File: config.mk
export PLATFORM = ihp-sg13g2
export DESIGN_NAME = upb_tcam_entry_writer_flat
export DESIGN_NICKNAME = d
export VERILOG_FILES = /design/src/rtl/upb_tcam_entry_writer_if.sv /design/src/rtl/upb_tcam_entry_writer.sv /design/src/flat_wrapper.sv
export SDC_FILE = /design/constraint.sdc
export NUM_CORES = 1
export LEC_CHECK = 0
export BUFFER_PORTS_ARGS = -buffer_cell sg13g2_buf_4
export CORE_MARGIN = 22
export CORE_UTILIZATION = 50
export DETAILED_ROUTE_END_ITERATION = 16
export MAX_ROUTING_LAYER = Metal4
export PLACE_DENSITY = 0.75
export SLEW_MARGIN = 20
export SYNTH_ARGS = -nofsm -noshare
export SYNTH_HDL_FRONTEND = slang
export SYNTH_SLANG_ARGS = --single-unit
export TNS_END_PERCENT = 30
File: constraint.sdc
create_clock -name CLK -period 1.6 [get_ports CLK]
set_input_delay 0 -clock CLK [delete_from_list [all_inputs] [get_ports CLK]]
set_output_delay 0 -clock CLK [all_outputs]
set_load 0.1 [all_outputs]
File: src/rtl/upb_tcam_entry_writer_if.sv
`default_nettype none
// ============================================================================
// Module   : upb_tcam_entry_writer_if
// Brief    : Command and TCAM-programming bus between requester, writer and entry.
//            cmd_inv exists only when UPB_TCAM_WRITER_INVALIDATE_EN is defined.
// Revision : 1.0  initial release
// ============================================================================
interface upb_tcam_entry_writer_if #(
    parameter int SRL_SIZE    = 32,
    parameter int TCAM_WIDTH  = 49,
    parameter int INPUT_WIDTH = 32
);
    localparam int c_AW  = $clog2(SRL_SIZE);
    localparam int c_KW  = c_AW * TCAM_WIDTH;
    localparam int c_NCH = (TCAM_WIDTH + INPUT_WIDTH - 1) / INPUT_WIDTH;
    localparam int c_CW  = (c_NCH > 1) ? $clog2(c_NCH) : 1;

    logic                   cmd_valid;
    logic                   cmd_ready;
    logic [c_KW-1:0]        cmd_value;
    logic [c_KW-1:0]        cmd_mask;
`ifdef UPB_TCAM_WRITER_INVALIDATE_EN
    logic                   cmd_inv;
`endif
    logic [INPUT_WIDTH-1:0] tcam_wdata;
    logic [c_CW-1:0]        tcam_waddr;
    logic                   tcam_wen;
    logic                   entry_valid;
    logic                   done;

`ifdef UPB_TCAM_WRITER_INVALIDATE_EN
    modport master (
        output cmd_valid, cmd_value, cmd_mask, cmd_inv,
        input  cmd_ready, tcam_wdata, tcam_waddr, tcam_wen, entry_valid, done
    );
    modport slave (
        input  cmd_valid, cmd_value, cmd_mask, cmd_inv,
        output cmd_ready, tcam_wdata, tcam_waddr, tcam_wen, entry_valid, done
    );
`else
    modport master (
        output cmd_valid, cmd_value, cmd_mask,
        input  cmd_ready, tcam_wdata, tcam_waddr, tcam_wen, entry_valid, done
    );
    modport slave (
        input  cmd_valid, cmd_value, cmd_mask,
        output cmd_ready, tcam_wdata, tcam_waddr, tcam_wen, entry_valid, done
    );
`endif
endinterface
`default_nettype wire

File: src/rtl/upb_tcam_entry_writer.sv
`default_nettype none
// ============================================================================
// Module   : upb_tcam_entry_writer
// Brief    : Shifts a (value, mask) rule into an SRL-based TCAM entry as
//            per-address match truth tables. Optional: UPB_TCAM_WRITER_INVALIDATE_EN.
// Revision : 1.0  initial release
// ============================================================================
module upb_tcam_entry_writer #(
    parameter int SRL_SIZE    = 32,
    parameter int TCAM_WIDTH  = 49,
    parameter int INPUT_WIDTH = 32
) (
    input wire                     CLK,
    input wire                     RST,
    upb_tcam_entry_writer_if.slave bus
);
    localparam int c_AW   = $clog2(SRL_SIZE);
    localparam int c_KW   = c_AW * TCAM_WIDTH;
    localparam int c_NCH  = (TCAM_WIDTH + INPUT_WIDTH - 1) / INPUT_WIDTH;
    localparam int c_CW   = (c_NCH > 1) ? $clog2(c_NCH) : 1;
    localparam int c_PADW = c_NCH * INPUT_WIDTH;

    localparam logic [c_AW-1:0] c_LAST_STEP  = c_AW'(SRL_SIZE - 1);
    localparam logic [c_CW-1:0] c_LAST_CHUNK = c_CW'(c_NCH - 1);

    typedef enum logic [1:0] {
        S_IDLE  = 2'd0,
        S_SHIFT = 2'd1,
        S_DONE  = 2'd2
    } state_t;

    state_t                 r_state;
    state_t                 w_nxt_state;
    logic [c_AW-1:0]        r_step;
    logic [c_AW-1:0]        w_nxt_step;
    logic [c_CW-1:0]        r_chunk;
    logic [c_CW-1:0]        w_nxt_chunk;

    logic [c_KW-1:0]        r_value;
    logic [c_KW-1:0]        r_mask;
    logic [c_KW-1:0]        w_val_src;
    logic [c_KW-1:0]        w_msk_src;
    logic                   w_inv_src;

    logic                   r_ready;
    logic                   r_wen;
    logic [INPUT_WIDTH-1:0] r_wdata;
    logic [c_CW-1:0]        r_waddr;
    logic                   r_entry_valid;
    logic                   r_done;

    logic                   w_accept;
    logic [TCAM_WIDTH-1:0]  w_fmatch;
    logic [c_PADW-1:0]      w_pad;
    logic [INPUT_WIDTH-1:0] w_lanes;

    assign w_accept = bus.cmd_valid & r_ready;

    // The first output cycle is computed in the accept cycle, before the
    // latched copy exists, so the command bus feeds the datapath directly then.
    assign w_val_src = w_accept ? bus.cmd_value : r_value;
    assign w_msk_src = w_accept ? bus.cmd_mask  : r_mask;

`ifdef UPB_TCAM_WRITER_INVALIDATE_EN
    logic r_inv;

    assign w_inv_src = w_accept ? bus.cmd_inv : r_inv;

    always_ff @(posedge CLK) begin
        if (RST) begin
            r_inv <= 1'b0;
        end else if (w_accept) begin
            r_inv <= bus.cmd_inv;
        end
    end
`else
    assign w_inv_src = 1'b0;
`endif

    always_ff @(posedge CLK) begin
        if (w_accept) begin
            r_value <= bus.cmd_value;
            r_mask  <= bus.cmd_mask;
        end
    end

    always_ff @(posedge CLK) begin
        if (RST) begin
            r_state <= S_IDLE;
            r_step  <= '0;
            r_chunk <= '0;
        end else begin
            r_state <= w_nxt_state;
            r_step  <= w_nxt_step;
            r_chunk <= w_nxt_chunk;
        end
    end

    // Steps count down because the first bit shifted ends at the deepest SRL index.
    always_comb begin
        w_nxt_state = r_state;
        w_nxt_step  = r_step;
        w_nxt_chunk = r_chunk;
        case (r_state)
            S_IDLE: begin
                if (w_accept) begin
                    w_nxt_state = S_SHIFT;
                    w_nxt_step  = c_LAST_STEP;
                    w_nxt_chunk = '0;
                end
            end
            S_SHIFT: begin
                if (r_step == '0) begin
                    if (r_chunk == c_LAST_CHUNK) begin
                        w_nxt_state = S_DONE;
                    end else begin
                        w_nxt_chunk = r_chunk + c_CW'(1);
                        w_nxt_step  = c_LAST_STEP;
                    end
                end else begin
                    w_nxt_step = r_step - c_AW'(1);
                end
            end
            S_DONE: begin
                w_nxt_state = S_IDLE;
            end
            default: begin
                w_nxt_state = S_IDLE;
            end
        endcase
    end

    generate
        for (genvar f = 0; f < TCAM_WIDTH; f++) begin : g_field
            assign w_fmatch[f] =
                ((w_nxt_step ^ w_val_src[f*c_AW +: c_AW]) & w_msk_src[f*c_AW +: c_AW]) == '0;
        end
    endgenerate

    // Lanes past the last field stay zero via the padding above TCAM_WIDTH.
    always_comb begin
        w_pad                   = '0;
        w_pad[TCAM_WIDTH-1:0]   = w_fmatch & ~{TCAM_WIDTH{w_inv_src}};
    end

    assign w_lanes = w_pad[int'(w_nxt_chunk) * INPUT_WIDTH +: INPUT_WIDTH];

    always_ff @(posedge CLK) begin
        if (RST) begin
            r_ready       <= 1'b1;
            r_wen         <= 1'b0;
            r_wdata       <= '0;
            r_waddr       <= '0;
            r_entry_valid <= 1'b0;
            r_done        <= 1'b0;
        end else begin
            r_ready <= (w_nxt_state == S_IDLE);
            r_wen   <= (w_nxt_state == S_SHIFT);
            r_waddr <= (w_nxt_state == S_SHIFT) ? w_nxt_chunk : '0;
            r_wdata <= (w_nxt_state == S_SHIFT) ? w_lanes : '0;
            r_done  <= (w_nxt_state == S_DONE);
            if (w_accept) begin
                r_entry_valid <= 1'b0;
            end else if (w_nxt_state == S_DONE) begin
                r_entry_valid <= ~w_inv_src;
            end
        end
    end

    assign bus.cmd_ready   = r_ready;
    assign bus.tcam_wen    = r_wen;
    assign bus.tcam_wdata  = r_wdata;
    assign bus.tcam_waddr  = r_waddr;
    assign bus.entry_valid = r_entry_valid;
    assign bus.done        = r_done;

endmodule
`default_nettype wire

File: src/flat_wrapper.sv
// flat-port wrapper written by rule: the top's interface ports become plain ports
module upb_tcam_entry_writer_flat 
#(
    parameter int SRL_SIZE    = 32,
    parameter int TCAM_WIDTH  = 49,
    parameter int INPUT_WIDTH = 32
)
  (CLK, RST, bus_cmd_valid, bus_cmd_value, bus_cmd_mask, bus_cmd_ready, bus_tcam_wdata, bus_tcam_waddr, bus_tcam_wen, bus_entry_valid, bus_done);
  upb_tcam_entry_writer_if #(.SRL_SIZE(SRL_SIZE), .TCAM_WIDTH(TCAM_WIDTH), .INPUT_WIDTH(INPUT_WIDTH)) bus_i ();
  input wire CLK;
  input wire RST;
  input wire logic [$bits(bus_i.cmd_valid)-1:0] bus_cmd_valid;
  input wire logic [$bits(bus_i.cmd_value)-1:0] bus_cmd_value;
  input wire logic [$bits(bus_i.cmd_mask)-1:0] bus_cmd_mask;
  output wire logic [$bits(bus_i.cmd_ready)-1:0] bus_cmd_ready;
  output wire logic [$bits(bus_i.tcam_wdata)-1:0] bus_tcam_wdata;
  output wire logic [$bits(bus_i.tcam_waddr)-1:0] bus_tcam_waddr;
  output wire logic [$bits(bus_i.tcam_wen)-1:0] bus_tcam_wen;
  output wire logic [$bits(bus_i.entry_valid)-1:0] bus_entry_valid;
  output wire logic [$bits(bus_i.done)-1:0] bus_done;
  assign bus_i.cmd_valid = bus_cmd_valid;
  assign bus_i.cmd_value = bus_cmd_value;
  assign bus_i.cmd_mask = bus_cmd_mask;
  assign bus_cmd_ready = bus_i.cmd_ready;
  assign bus_tcam_wdata = bus_i.tcam_wdata;
  assign bus_tcam_waddr = bus_i.tcam_waddr;
  assign bus_tcam_wen = bus_i.tcam_wen;
  assign bus_entry_valid = bus_i.entry_valid;
  assign bus_done = bus_i.done;
  upb_tcam_entry_writer #(.SRL_SIZE(SRL_SIZE), .TCAM_WIDTH(TCAM_WIDTH), .INPUT_WIDTH(INPUT_WIDTH)) u_core (.CLK(CLK), .RST(RST), .bus(bus_i));
endmodule
======== After elaboration in Yosys (flattened, before gate mapping) ========
Index checks and enable logic that the tools add are counted.
storage, ports and cells
  flip-flop bits (word level) ............. 535
  input port bits ......................... 493
  output and inout bits ................... 37
  logic and storage cells ................. 185
cells by class
  $add $sub $neg .......................... 2
  equality and inequality tests ........... 3
  shift operators ......................... 1
  muxes and demuxes ....................... 14
  bitwise operators ....................... 100
  reduce and logical (&&, ||, !) cells .... 54
operator list
  operator             count
  $mux 245             2
  $logic_not 5->1      50
  $and 5x5->5          49
  $xor 5x5->5          49
  $shiftx 64x7->32     1
  $mux 5               3
  $pmux 5 s2           1
  $mux 2               3
  $sub 5x1->5 const B  1
  $eq 2x1->1 const B   2
  $logic_not 2->1      2
  $pmux 2 s2           1
  $reduce_or 2->1      2
  $mux 1               3
  $eq 2x2->1 const B   1
  $pmux 1 s2           1
  $add 1x1->1 const B  1
  $and 1x1->1          1
  $not 1->1            1

======== Depth between registers and ports, before layout ========
Gate-level depths: netlist (run 1).
  word-level depth ........................ 7
  gate-level depth with buffers ........... 12

======== Worst setup path before layout (run 1) ========
No wires, ideal clock.
  path type ............................... register -> register
  from .................................... reg u_core.r_state[0]
  to ...................................... reg u_core.r_wdata[12], in the netlist u_core.bus.tcam_wdata[12]
  setup time .............................. 118 ps
  arrival time ............................ 1,673 ps
  slack ................................... -190 ps
  cell stages (with the launch flop) ...... 13
  buffers on the path ..................... 5
  period minus slack after synthesis ...... 1,790 ps
  cell sequence ........................... dfrbpq_1 -> buf_4 -> nor2b_1 -> buf_2 -> and2_1 -> buf_8 -> mux2_1 -> buf_8 -> buf_8 -> xnor2_1 -> a22oi_1 -> nand3_1 -> nand2_1
on the way
  longest elaborated chain between the ends .. 6
  elaborated cells on any way between the ends .. 18
RTL lines
  element                                                     line                                                        RTL
  start: declaration                                          upb_tcam_entry_writer.sv:32                                 state_t r_state;
  start signal: assignment                                    upb_tcam_entry_writer.sv:93                                 r_state <= w_nxt_state;
  $eq 2x1->1, or another cell as far along                    upb_tcam_entry_writer.sv:104                                case (r_state)
  $pmux 5 s2 / $mux 2 (equally long branches)                 upb_tcam_entry_writer.sv:104, upb_tcam_entry_writer.sv:113
  $xor 5x5->5 / $pmux 2 s2 (equally long branches)            upb_tcam_entry_writer.sv:136, upb_tcam_entry_writer.sv:104
  $and 5x5->5 / $eq 2x1->1 (equally long branches)            upb_tcam_entry_writer.sv:136, upb_tcam_entry_writer.sv:160
  $logic_not 5->1 / $not 1->1 (equally long branches)         --
  $shiftx 64x7->32 / $reduce_or 2->1 (equally long branches)  --
  end signal: assignment                                      upb_tcam_entry_writer.sv:160                                r_wdata <= (w_nxt_state == S_SHIFT) ? w_lanes : '0;
  end: declaration                                            upb_tcam_entry_writer.sv:47                                 logic [INPUT_WIDTH-1:0] r_wdata;
Several ways; a longest one is shown, not always the timed one.
A chain may end at the register's enable or synchronous reset.

======== Worst setup path in the final report (run 1) ========
  from .................................... reg u_core.r_step[0]
  to ...................................... reg u_core.r_wdata[10], in the netlist u_core.bus.tcam_wdata[10]
on the way
  longest elaborated chain between the ends .. 7
  elaborated cells on any way between the ends .. 20
RTL lines
  element                                    line                          RTL
  start: declaration                         upb_tcam_entry_writer.sv:34   logic [c_AW-1:0] r_step;
  start signal: assignment                   upb_tcam_entry_writer.sv:94   r_step <= w_nxt_step;
  $sub 5x1->5, or another cell as far along  upb_tcam_entry_writer.sv:121  w_nxt_step = r_step - c_AW'(1);
  $mux 5                                     upb_tcam_entry_writer.sv:113  if (r_step == '0) begin
  $pmux 5 s2                                 upb_tcam_entry_writer.sv:104
  $xor 5x5->5                                upb_tcam_entry_writer.sv:136  ((w_nxt_step ^ w_val_src[f*c_AW +: c_AW]) & w_msk_src[f*c_AW +: c_AW]) == '0;
  $and 5x5->5                                upb_tcam_entry_writer.sv:136
  $logic_not 5->1                            upb_tcam_entry_writer.sv:136
  $shiftx 64x7->32                           upb_tcam_entry_writer.sv:146  assign w_lanes = w_pad[int'(w_nxt_chunk) * INPUT_WIDTH +: INPUT_WIDTH];
Several ways; a longest one is shown, not always the timed one.

==> results of run 1 <==
[repair_timing]
item / 4_1_cts / 5_1_grt
setup buffers: 29 / 9
endpoints found under the hold margin: 526 / 0
pin swaps: 46 / 26
hold buffers: 491 / 0
gates resized for setup: 50 / 13
endpoints found under the setup margin: 28 / 32
cloned: 0 / 0
[worst max-delay path: stages (launching register included)]
cell	delay (ps)
sg13g2_dfrbpq_2	190
sg13g2_nor4_2	200
sg13g2_nand2_1	140
sg13g2_a22oi_1	200
sg13g2_buf_8	150
sg13g2_buf_2	90
sg13g2_buf_1	120
sg13g2_xnor2_1	90
sg13g2_a22oi_1	170
sg13g2_nand3_1	120
sg13g2_buf_4	110
sg13g2_nand2_1	40
[worst paths after layout]
check                                                  from                                   end  slack [ps]  depth (start not counted)
worst min register to register   u_core.r_mask[192]$_DFF_P_            u_core.r_mask[192]$_DFF_P_         320                          1
worst max register to register  u_core.r_step[0]$_SDFF_PP0_  u_core.bus.tcam_wdata[10]$_SDFF_PP0_        -130                         11
worst max-delay path            u_core.r_step[0]$_SDFF_PP0_  u_core.bus.tcam_wdata[10]$_SDFF_PP0_        -130                         11
worst min-delay path                          bus_cmd_valid       u_core.bus.cmd_ready$_SDFF_PP1_         140                          4
[layout make-up]
| type | count | area [um2] | share of cell area (%) |
|---|---|---|---|
| tie | 533 | 3868 | 5.663 |
| multi-input combinational | 995 | 15070 | 22.07 |
| sequential | 533 | 26120 | 38.24 |
| timing repair buffer | 1271 | 18800 | 27.53 |
| clock buffer | 98 | 4424 | 6.476 |
| inverter | 3 | 16.33 | 0.02391 |
[power by group through the flow]
stage	Sequential (W)	Clock, W	Combinational (W)
final	0.0207	0.0131	0.00744
after CTS	0.0206	0.0130	0.00708
after detailed placement	0.0207	0	0.00604
after global placement	0.0207	0	0.00597
after floorplan	0.0209	0	0.00375
after global routing	0.0208	0.0136	0.00791
[cells in the final DEF, fill, tap and decap left out, drive strengths merged]
| cell type | instances |
|---|---|
| or2 | 2 |
| mux2 | 491 |
| nand2b | 7 |
| inv | 3 |
| nand3 | 36 |
| tiehi | 533 |
| nand2 | 20 |
| nor3 | 2 |
| nor2 | 10 |
| a221oi | 2 |
| nand3b | 1 |
| and3 | 15 |
| a21oi | 52 |
| o21ai | 4 |
| dlygate4sd3 | 491 |
| buf | 878 |
| xnor2 | 245 |
| dfrbpq | 533 |
| a22oi | 100 |
| nor2b | 3 |
| and2 | 3 |
| nor4 | 2 |
[cell usage after synthesis, types with 2 or more instances]
cell type and number:
sg13g2_a221oi_1 2, sg13g2_xnor2_1 245, sg13g2_buf_2 58, sg13g2_nand2b_1 6
sg13g2_dfrbpq_1 533, sg13g2_or2_1 2, sg13g2_nor3_1 2, sg13g2_nand2_1 19
sg13g2_o21ai_1 4, sg13g2_a21oi_1 52, sg13g2_a22oi_1 100, sg13g2_nand3_1 36
sg13g2_and2_1 3, sg13g2_buf_16 4, sg13g2_inv_1 3, sg13g2_nor2_1 10
sg13g2_buf_1 2, sg13g2_mux2_1 491, sg13g2_nor2b_1 3, sg13g2_and3_1 15
sg13g2_buf_8 21, sg13g2_buf_4 16
[cells by family after synthesis]
kind of cell | Yosys count | synth area share [%]
xor gates and xnor gates | 245 | 8.345
AOI/OAI and AO/OA | 158 | 3.806
other | 1 | 0.01703
DFF | 533 | 61.27
and+or+nand+nor | 101 | 2.214
buffers and inverters | 104 | 3.440
muxes | 491 | 20.91
[registers in the layout, summed over array words and instances, names as in the netlist]
register / flops
u_core.r_step: 5
u_core.bus.cmd_ready: 1
u_core.r_chunk: 1
u_core.r_state: 2
u_core.r_value: 245
u_core.bus.tcam_waddr: 1
u_core.bus.entry_valid: 1
u_core.bus.tcam_wdata: 32
u_core.r_mask: 245
[layer usage]
metal	routed length [um]	vias to the layer above
Metal4	6500	0
Metal3	49470	618
Metal2	71420	9324
Metal5	0	-
Metal1	-	9255
[through the flow]
step | worst slack [ps] | util, %
after floorplan | 26.74 | -
after global placement | -218.7 | 64.91
after detailed placement | -272.2 | 64.92
after CTS | -49.16 | 80.19
after global routing | -231.4 | 80.42
final | -132.6 | 80.42
==> impl_summary.txt, run 1 <==
----------------------------------------------------
[Status]
  Outcome ... finished, violations left
  Violated checks ... fanout limit, setup timing

[Power and ir drop]
  Design internal power ... between 0.03 and 0.04 W
  Post-route total power ... a little over 0.04 W
  Power dissipated by switching net loads ... 0.008163 W
  Proportion of total power due to net switching ... around a fifth
  Combinational cell fraction of total power ... around 18%
  Pwr/cell area ... just over 600 nW/um2
  Leakage power ... between 1500 and 2000 nW
  Sequential cell fraction of total power ... between 50% and 60%
  Maximum vdd drop ... 7.540 mV
  Fraction of power consumed by the clock network ... a little under a third

[Global route]
  Metal3 routing resource usage after global routing ... about a fifth
  Metal4 routing resource usage after global routing ... 1.586%
  Total congestion overflow after global routing ... 0
  Number of antenna violations at the first check in global routing ... 0
  Via count of the first global-routing pass ... a little over 20,000
  Highest-utilization routing layer at the global route stage ... Metal2
  GRT Util Overall ... between 10% and 20%
  Pin count of the biggest net entering global routing ... 17
  Metal2 track utilization from global routing ... around two fifths
  Wire length of the first global-routing pass ... between 150,000 and 200,000 um

[Final layout]
  Layout filler cell count ... 2,676
  Layout Nets ... ~3,900
  Layout overhead on the synthesized area ... 60.28%
  Finished Layout Cells ... roughly 3,400
  Final instance area ... between 60,000 and 70,000 um2
  Fraction of final layout cells sized beyond drive strength 1 ... 22.90%
  Number of antenna cells inserted ... 0

[Setup path]
  Arr. time, crit path ... 1940 ps
  CP endpoint kind ... flop
  Critical path fanouts, max ... 3
  CP startpoint kind ... flop
  Required time at the endpoint of the critical path ... between 1500 and 2000 ps
  Worst setup path class ... flop to flop

[Synth]
  Number of synthesized register bits ... 533
  Cell type contributing the most total cell area after synthesis ... sg13g2_dfrbpq_1
  Post-Syn Area per Cell ... 26.10 um2
  Distinct cells, synth ... 28
  Yosys Warn Count ... 1
  Most area-consuming cells after synthesis ... sg13g2_dfrbpq_1, sg13g2_mux2_1, sg13g2_xnor2_1, sg13g2_a22oi_1, sg13g2_buf_2
  Number of cells produced by synthesis ... 1,633
  Area share of the largest cell type after synthesis ... around 60%
  Sequential share of the synthesized area ... 61.27%
  Ys flop type ... sg13g2_dfrbpq_1
  Combined area of all synthesized cells ... approximately 43,000 um2

[STA]
  Slew Limit Headroom ... between 80% and 90%
  Setup clock skew after layout ... 10.42 ps
  Transition time at the pin with the least slew margin ... about 340 ps
  Pins over their fanout limit ... 1
  Fin Setup TNS ... -1832 ps
  Final Hold Fails ... 0
  Setup repair after global routing missed its margin ... yes
  Shortest clock period the worst path allows after layout ... around 1700 ps
  Final count of pins violating max slew ... 0
  Maximum clock frequency ... between 500 and 600 MHz
  Minimum setup slack in the final design ... -132.6 ps
  Total of endpoints with negative setup slack in the final report ... 29
  Worst-case hold slack ... about 140 ps
  Period utilisation layout ... 108.3%

[Die]
  Core footprint ... between 80,000 and 90,000 um2
  I/O pins ... 530
  Number of core rows ... a little under 80
  Initial standard-cell utilization of the core ... approximately half
  Inserted tap cell count ... 0
  Total die area ... 112,900 um2
  Width of the chip ... 336.0 um
  Die boundary height ... 336.0 um

[CTS]
  Max Root-Sink Buffers ... 3
  Cts bufs inserted ... 84
  Clock sinks ... between 500 and 600
  Clock network latency to the later pin of the worst-skew pair ... between 300 and 400 ps
  Worst-path clk slew ... 30 ps
  TritonCTS clock tree ... built
  Clock root buffer master ... sg13g2_buf_16
  H-tree levels ... 4

[Min path]
  Path type of the worst min-delay path ... input pin to flop

[Route]
  First-pass iteration count of the detailed router ... 5
  Violation count after the first detailed-route iteration ... approximately 1,200
  DRC violation count after routing ... 0
  Detail Route Antenna Nets ... 0
  Wirelength, routed ... approximately 130,000 um
  Via/cell ratio ... 5.592
  Overall via count from detail_route ... about 19,000
  Routed wirelength normalized by instance count ... 37.11 um

[Placement]
  Count of placed standard cells including taps ... approximately 2,800
  Placed cell area ... roughly 55,000 um2
  HPWL after detailed placement ... 84,300 um
  Port buffer count ... between 500 and 600
  Routability Congestion ... approximately 0.76

[Run]
  Max-cap check violation count ... 0

----------------------------------------------------
Note: power is estimated with default switching activity, not from simulation.
==> run 2: changes to the inputs <==
--- a/config.mk
+++ b/config.mk
@@ -7,10 +7,10 @@
 export LEC_CHECK = 0
 export BUFFER_PORTS_ARGS = -buffer_cell sg13g2_buf_4
 export CORE_MARGIN = 22
-export CORE_UTILIZATION = 50
+export CORE_UTILIZATION = 55
 export DETAILED_ROUTE_END_ITERATION = 16
 export MAX_ROUTING_LAYER = Metal4
-export PLACE_DENSITY = 0.75
+export PLACE_DENSITY = 0.81
 export SLEW_MARGIN = 20
 export SYNTH_ARGS = -nofsm -noshare
 export SYNTH_HDL_FRONTEND = slang
==> impl_summary.txt, run 2 (synthesis results as in run 1) <==
----------------------------------------------------
[Status]
  Outcome ... finished, violations left
  Violated checks ... fanout limit, setup timing

[CTS]
  Clock root buffer master ... sg13g2_buf_16
  TritonCTS clock tree ... built
  Clock network latency to the later pin of the worst-skew pair ... 330 ps (about the same)
  Worst-path clk slew ... 30 ps (about the same)
  H-tree levels ... 4 (unchanged)
  Cts bufs inserted ... 84 (unchanged)
  Clock sinks ... 533 (unchanged)
  Max Root-Sink Buffers ... 3 (unchanged)

[Final layout]
  Commonest non-fill, non-tap cell in the layout ... sg13g2_buf_4
  Total area of sequential cells ... 26,120 um2 (unchanged)
  Number of antenna cells inserted ... 0 (unchanged)
  Fraction of final layout cells sized beyond drive strength 1 ... 22.91% (about the same)
  Leading cell types in the layout, fill and taps excluded ... sg13g2_buf_4, sg13g2_tiehi, sg13g2_dfrbpq_1, sg13g2_dlygate4sd3_1, sg13g2_mux2_1
  Area of the multi-input gates ... 15,100 um2 (+0.14%)
  Layout overhead on the synthesized area ... 60.26% (about the same)
  Layout Nets ... 3,899 (-0.38%)
  Layout filler cell count ... 1,707 (-36%)

[Die]
  Total die area ... 103,900 um2 (-7.9%)
  Core footprint ... 76,690 um2 (-9.7%)
  Die boundary height ... 322.4 um (-4.0%)
  Initial standard-cell utilization of the core ... 55.57% (+5.4 points)
  I/O pins ... 530 (unchanged)
  Width of the chip ... 322.4 um (-4.0%)
  Inserted tap cell count ... 0 (unchanged)
  Number of core rows ... 73 (-5.2%)

[Power and ir drop]
  Pwr/cell area ... 615.0 nW/um2 (+1.9%)
  Maximum vdd drop ... 10.90 mV (+45%)
  Post-route total power ... 0.04200 W (+1.9%)
  Leakage power ... 1404 nW (-24%)

[STA]
  Maximum clock frequency ... 547.5 MHz (-5.1%)
  Fin Setup TNS ... -1772 ps (+60.49 ps)
  Transition time at the pin with the least slew margin ... 262.6 ps (-78.54 ps)
  Slew Limit Headroom ... 89.53% (+3.1 points)
  Minimum setup slack in the final design ... -226.6 ps (-93.99 ps)
  Final Hold Fails ... 0 (unchanged)
  Period utilisation layout ... 114.2% (+5.9 points)
  Pins over their fanout limit ... 1 (unchanged)
  Setup repair after global routing missed its margin ... yes
  Setup clock skew after layout ... 12.29 ps (+1.868 ps)
  Shortest clock period the worst path allows after layout ... 1827 ps (+93.99 ps)
  Final count of pins violating max slew ... 0 (unchanged)
  Total of endpoints with negative setup slack in the final report ... 24 (-17%)

[Route]
  First-pass iteration count of the detailed router ... 5 (unchanged)
  Overall via count from detail_route ... 21,324 (+11%)
  Via/cell ratio ... 6.239 (+12%)
  Routed wirelength normalized by instance count ... 43.20 um (+16%)
  Detail Route Antenna Nets ... 0 (unchanged)
  Violation count after the first detailed-route iteration ... 1,976 (+61%)
  DRC violation count after routing ... 0 (unchanged)
  Wirelength, routed ... 147,700 um (+16%)

[Placement]
  HPWL after detailed placement ... 84,390 um (+0.11%)
  Worst Setup Slack post-DPL ... -223.3 ps (+48.95 ps)
  Port buffer count ... 529 (unchanged)
  Routability Congestion ... 0.7794 (+2.4%)

[Min path]
  Hold_sp ... bus_cmd_valid
  Path type of the worst min-delay path ... input pin to flop

[Setup path]
  CP startpoint kind ... flop
  Required time at the endpoint of the critical path ... 1800 ps (about the same)
  Slack of the worst reg-to-reg path ... -230 ps (-90 ps)
  Maximum single-stage delay on the critical path ... 190 ps (about the same)
  Worst setup path class ... flop to flop
  R2r startpoint ... u_core.r_step[0]$_SDFF_PP0_
  Timing startpoint of the critical path ... u_core.r_step[0]$_SDFF_PP0_
  Arr. time, crit path ... 2030 ps (+90 ps)
  CP endpoint kind ... flop
  Most common cell type on the critical path ... sg13g2_buf_1
  Critical path fanouts, max ... 6 (+3)
  Path depth of the worst reg2reg path ... 13 (+2)
  R2R Path End ... u_core.bus.tcam_wdata[11]$_SDFF_PP0_
  Critical path cell sequence ... buf_1 -> nor2_2 -> nand3_1 -> a221oi_1 -> buf_2 -> buf_16 -> buf_16 -> buf_1 -> buf_1 -> xnor2_1 -> a22oi_1 -> nand3_1 -> nand2_1
  Slowest CP cell ... sg13g2_dfrbpq_2
  Termination of the worst setup path ... u_core.bus.tcam_wdata[11]$_SDFF_PP0_

[Global route]
  Pin count of the biggest net entering global routing ... 17 (unchanged)
  Total congestion overflow after global routing ... 0 (unchanged)
  Via count of the first global-routing pass ... 21,284 (+3.7%)
  Number of antenna violations at the first check in global routing ... 0 (unchanged)
  Wire length of the first global-routing pass ... 195,700 um (+8.7%)
  GRT Util Overall ... 23.72% (+3.7 points)

[Run]
  Max-cap check violation count ... 0 (unchanged)

----------------------------------------------------
## run 2: cell count changes in the layout (fill, tap and decap cells not counted), moves of 2 or more
| cell | change |
|---|---|
| sg13g2_mux2_2 | +2 |
| sg13g2_mux2_1 | -2 |
| sg13g2_buf_2 | -14 |
| sg13g2_a21oi_1 | -3 |
| sg13g2_buf_8 | +4 |
| sg13g2_a21oi_2 | +3 |
| sg13g2_buf_1 | -6 |
## run 2: worst max-delay path, delay by kind of cell, from the launching register on
family / cells / cell delay (ps)
buffers and inverters: 6 / 600
AND/OR/NAND/NOR: 4 / 440
AO/OA/AOI/OAI: 2 / 330
flip-flops: 1 / 190
XOR/XNOR: 1 / 130
## run 2: final cells by class
type                       count  share of cell area (%)
timing repair buffer        1256                   27.49
sequential                   533                   38.25
tie                          533                   5.664
multi-input combinational    995                   22.10
inverter                       3                 0.02391
clock buffer                  98                   6.477
## run 2: through the flow
stage,area [um2],utilization (%),cells,hold WS (ps)
CTS,67820,88.43,3399,130.0
global placement,54920,71.61,2794,210.5
detailed placement,54920,71.61,2794,211.4
floorplan,46490,-,2165,142.0
finish,68300,89.06,3418,180.7
global route,68300,89.06,3418,153.1
## run 2: power breakdown
| group | switching (W) | internal, W |
|---|---|---|
| Sequential | 0.000542 | 0.0202 |
| Clock | 0.00451 | 0.00884 |
| Combinational | 0.00387 | 0.00400 |
## run 2: how the worst min path moves through the flow
| stage | slack [ps] | depth (start not counted) | end |
|---|---|---|---|
| 2_1_floorplan | 140 | 1 | u_core.r_mask[0]$_DFF_P_ |
| 3_3_place_gp | 210 | 2 | u_core.r_mask[143]$_DFF_P_ |
| 3_5_place_dp | 210 | 2 | u_core.r_mask[66]$_DFF_P_ |
| 4_1_cts | 130 | 4 | u_core.bus.cmd_ready$_SDFF_PP1_ |
| 5_1_grt | 150 | 4 | u_core.bus.cmd_ready$_SDFF_PP1_ |
| 6_report | 180 | 4 | u_core.bus.cmd_ready$_SDFF_PP1_ |
## run 2: what timing repair did
item,4_1_cts,5_1_grt
pin swaps,24,59
endpoints found under the hold margin,520,0
setup endpoints to repair,32,32
hold buffers,491,0
gates resized for setup,41,55
setup buffers,16,20
cloned,0,0
## run 2: metal layers
layer	share of wire, %	global-route usage, %	vias to the layer above	routed length [um]
Metal4	10	2.853	0	14850
Metal1	-	-	9232	-
Metal2	53	46.28	10705	78490
Metal5	0	-	-	0
Metal3	37	22.38	1387	54330
==> run 3: changes to the inputs <==
--- a/config.mk
+++ b/config.mk
@@ -5,12 +5,14 @@
 export SDC_FILE = /design/constraint.sdc
 export NUM_CORES = 1
 export LEC_CHECK = 0
+export ABC_CLOCK_PERIOD_IN_PS = 1600
 export BUFFER_PORTS_ARGS = -buffer_cell sg13g2_buf_4
 export CORE_MARGIN = 22
 export CORE_UTILIZATION = 55
 export DETAILED_ROUTE_END_ITERATION = 16
 export MAX_ROUTING_LAYER = Metal4
 export PLACE_DENSITY = 0.81
+export SKIP_CTS_REPAIR_TIMING = 1
 export SLEW_MARGIN = 20
 export SYNTH_ARGS = -nofsm -noshare
 export SYNTH_HDL_FRONTEND = slang
==> impl_summary.txt, run 3 (synthesis results as in run 1) <==
----------------------------------------------------
[Route]
  DRC violation count after routing ... 0 (unchanged)
  Detail Route Antenna Nets ... 0 (unchanged)
  Violation count after the first detailed-route iteration ... 1,621 (-18%)
  Via/cell ratio ... 5.999 (-3.8%)
  First-pass iteration count of the detailed router ... 5 (unchanged)
  Wirelength, routed ... 137,900 um (-6.6%)
  Routed wirelength normalized by instance count ... 40.39 um (-6.5%)
  Overall via count from detail_route ... 20,481 (-4.0%)

[Global route]
  Via count of the first global-routing pass ... 17,545 (-18%)
  Number of antenna violations at the first check in global routing ... 0 (unchanged)
  Wire length of the first global-routing pass ... 144,100 um (-26%)
  Pin count of the biggest net entering global routing ... 17 (unchanged)
  GRT Util Overall ... 17.20% (-6.5 points)
  Total congestion overflow after global routing ... 0 (unchanged)

[Status]
  Violated checks ... fanout limit, setup timing
  Outcome ... finished, violations left

[STA]
  Minimum setup slack in the final design ... -210.6 ps (+16.04 ps)
  Total of endpoints with negative setup slack in the final report ... 30 (+25%)
  Shortest clock period the worst path allows after layout ... 1811 ps (-16.04 ps)
  Worst-case hold slack ... 178.4 ps (-2.334 ps)
  Transition time at the pin with the least slew margin ... 331.5 ps (+68.88 ps)
  Final Hold Fails ... 0 (unchanged)
  Slew Limit Headroom ... 86.78% (-2.7 points)
  Setup clock skew after layout ... 14.62 ps (+2.336 ps)
  Maximum clock frequency ... 552.3 MHz (+0.89%)
  Setup repair after global routing missed its margin ... yes
  Final count of pins violating max slew ... 0 (unchanged)
  Period utilisation layout ... 113.2% (-1.0 points)
  Pins over their fanout limit ... 1 (unchanged)

[Setup path]
  Critical path cell sequence ... nor2b_2 -> nand3_1 -> a221oi_1 -> buf_2 -> buf_16 -> buf_8 -> buf_16 -> xnor2_1 -> a22oi_1 -> nand3_1 -> nand2_1
  Critical path fanouts, max ... 8 (+2)
  Worst setup path class ... flop to flop
  Required time at the endpoint of the critical path ... 1790 ps (about the same)
  CP endpoint kind ... flop
  Largest delay share family, worst path ... simple AND/OR/NAND/NOR gates
  Arr. time, crit path ... 2000 ps (-30 ps)
  CP startpoint kind ... flop
  CP bufs+invs ... 4 (-2)
  Maximum single-stage delay on the critical path ... 240 ps (+50 ps)
  Slowest CP cell ... sg13g2_nand3_1

[Final layout]
  Fraction of final layout cells sized beyond drive strength 1 ... 22.64% (-0.27 points)
  Finished Layout Cells ... 3,414 (-0.12%)
  Layout filler cell count ... 1,710 (+0.18%)
  Leading cell types in the layout, fill and taps excluded ... sg13g2_buf_4, sg13g2_tiehi, sg13g2_dfrbpq_1, sg13g2_dlygate4sd3_1, sg13g2_mux2_1
  Commonest non-fill, non-tap cell in the layout ... sg13g2_buf_4
  Layout overhead on the synthesized area ... 59.94%
  Final instance area ... 68,170 um2 (-0.20%)
  Number of antenna cells inserted ... 0 (unchanged)
  Layout Nets ... 3,895 (-0.10%)

[CTS]
  TritonCTS clock tree ... built
  Max Root-Sink Buffers ... 3 (unchanged)
  Clock root buffer master ... sg13g2_buf_16
  Clock sinks ... 533 (unchanged)
  H-tree levels ... 4 (unchanged)
  Cts bufs inserted ... 84 (unchanged)
  Worst-path clk slew ... 30 ps (about the same)
  Clock network latency to the later pin of the worst-skew pair ... 330 ps (about the same)

[Placement]
  Placed cell area ... 54,920 um2 (unchanged)
  Port buffer count ... 529 (unchanged)
  HPWL after detailed placement ... 84,390 um (unchanged)
  Count of placed standard cells including taps ... 2,794 (unchanged)
  Routability Congestion ... 0.7794 (unchanged)

[Die]
  Inserted tap cell count ... 0 (unchanged)
  Initial standard-cell utilization of the core ... 55.57% (unchanged)
  Width of the chip ... 322.4 um (unchanged)
  I/O pins ... 530 (unchanged)
  Die boundary height ... 322.4 um (unchanged)
  Total die area ... 103,900 um2 (unchanged)
  Core footprint ... 76,690 um2 (unchanged)
  Number of core rows ... 73 (unchanged)

[Run]
  Max-cap check violation count ... 0 (unchanged)

[Power and ir drop]
  Maximum vdd drop ... 15.11 mV (+39%)
  Post-route total power ... 0.04169 W (-0.74%)
  Leakage power ... 1407 nW (+0.21%)
  Pwr/cell area ... 611.6 nW/um2 (-0.55%)

[Min path]
  Path type of the worst min-delay path ... input pin to flop

----------------------------------------------------
-- run 3: cell types whose count changed in the layout (fill, tap and decap cells not counted), sizes merged --
cell	delta
buf	-4
-- run 3: stage by stage --
step,setup TNS (ps),setup slack [ps],utilization [%]
floorplan,0,26.74,-
global placement,-1431,-170.8,71.61
detailed placement,-2866,-223.3,71.61
CTS,-3196,-218.6,77.38
global route,-5647,-302.0,88.88
finish,-2646,-210.6,88.88
-- run 3: layout make-up --
class,instances,area [um2],area share (%)
clock buffer,98,4424,6.489
inverter,3,16.33,0.02396
multi-input combinational,995,15070,22.11
sequential,533,26120,38.32
tie,533,3868,5.675
timing repair buffer,1252,18660,27.38
-- run 3: power breakdown --
part           switching [W]  total, W  internal (W)
combinational        0.00369   0.00769       0.00400
sequential          0.000499    0.0207        0.0202
clock                0.00442    0.0133       0.00884
total                0.00861    0.0417        0.0331
-- run 3: path summary, 6_finish.rpt --
path | slack, ps | depth (start not counted) | from | to
setup reg to reg | -210 | 11 | u_core.r_state[0]$_SDFF_PP0_ | u_core.bus.tcam_wdata[9]$_SDFF_PP0_
hold / removal | 180 | 4 | bus_cmd_valid | u_core.bus.cmd_ready$_SDFF_PP1_
setup / recovery | -210 | 11 | u_core.r_state[0]$_SDFF_PP0_ | u_core.bus.tcam_wdata[9]$_SDFF_PP0_
hold reg to reg | 320 | 1 | u_core.r_mask[108]$_DFF_P_ | u_core.r_mask[108]$_DFF_P_
-- run 3: worst register-to-register path: cells and delay by family (launching register included) --
| kind | cells | stage delay (ps) |
|---|---|---|
| AND/OR/NAND/NOR | 4 | 640 |
| buffers and inverters | 4 | 400 |
| AO/OA/AOI/OAI | 2 | 370 |
| flip-flops | 1 | 180 |
| XOR/XNOR | 1 | 90 |
-- run 3: layer usage --
layer	global-route usage [%]	part of all wire [%]	wire length, um
Metal2	31.14	54	74520
Metal3	19.48	38	51720
Metal4	0.4034	8.5	11670
Metal5	-	0	0
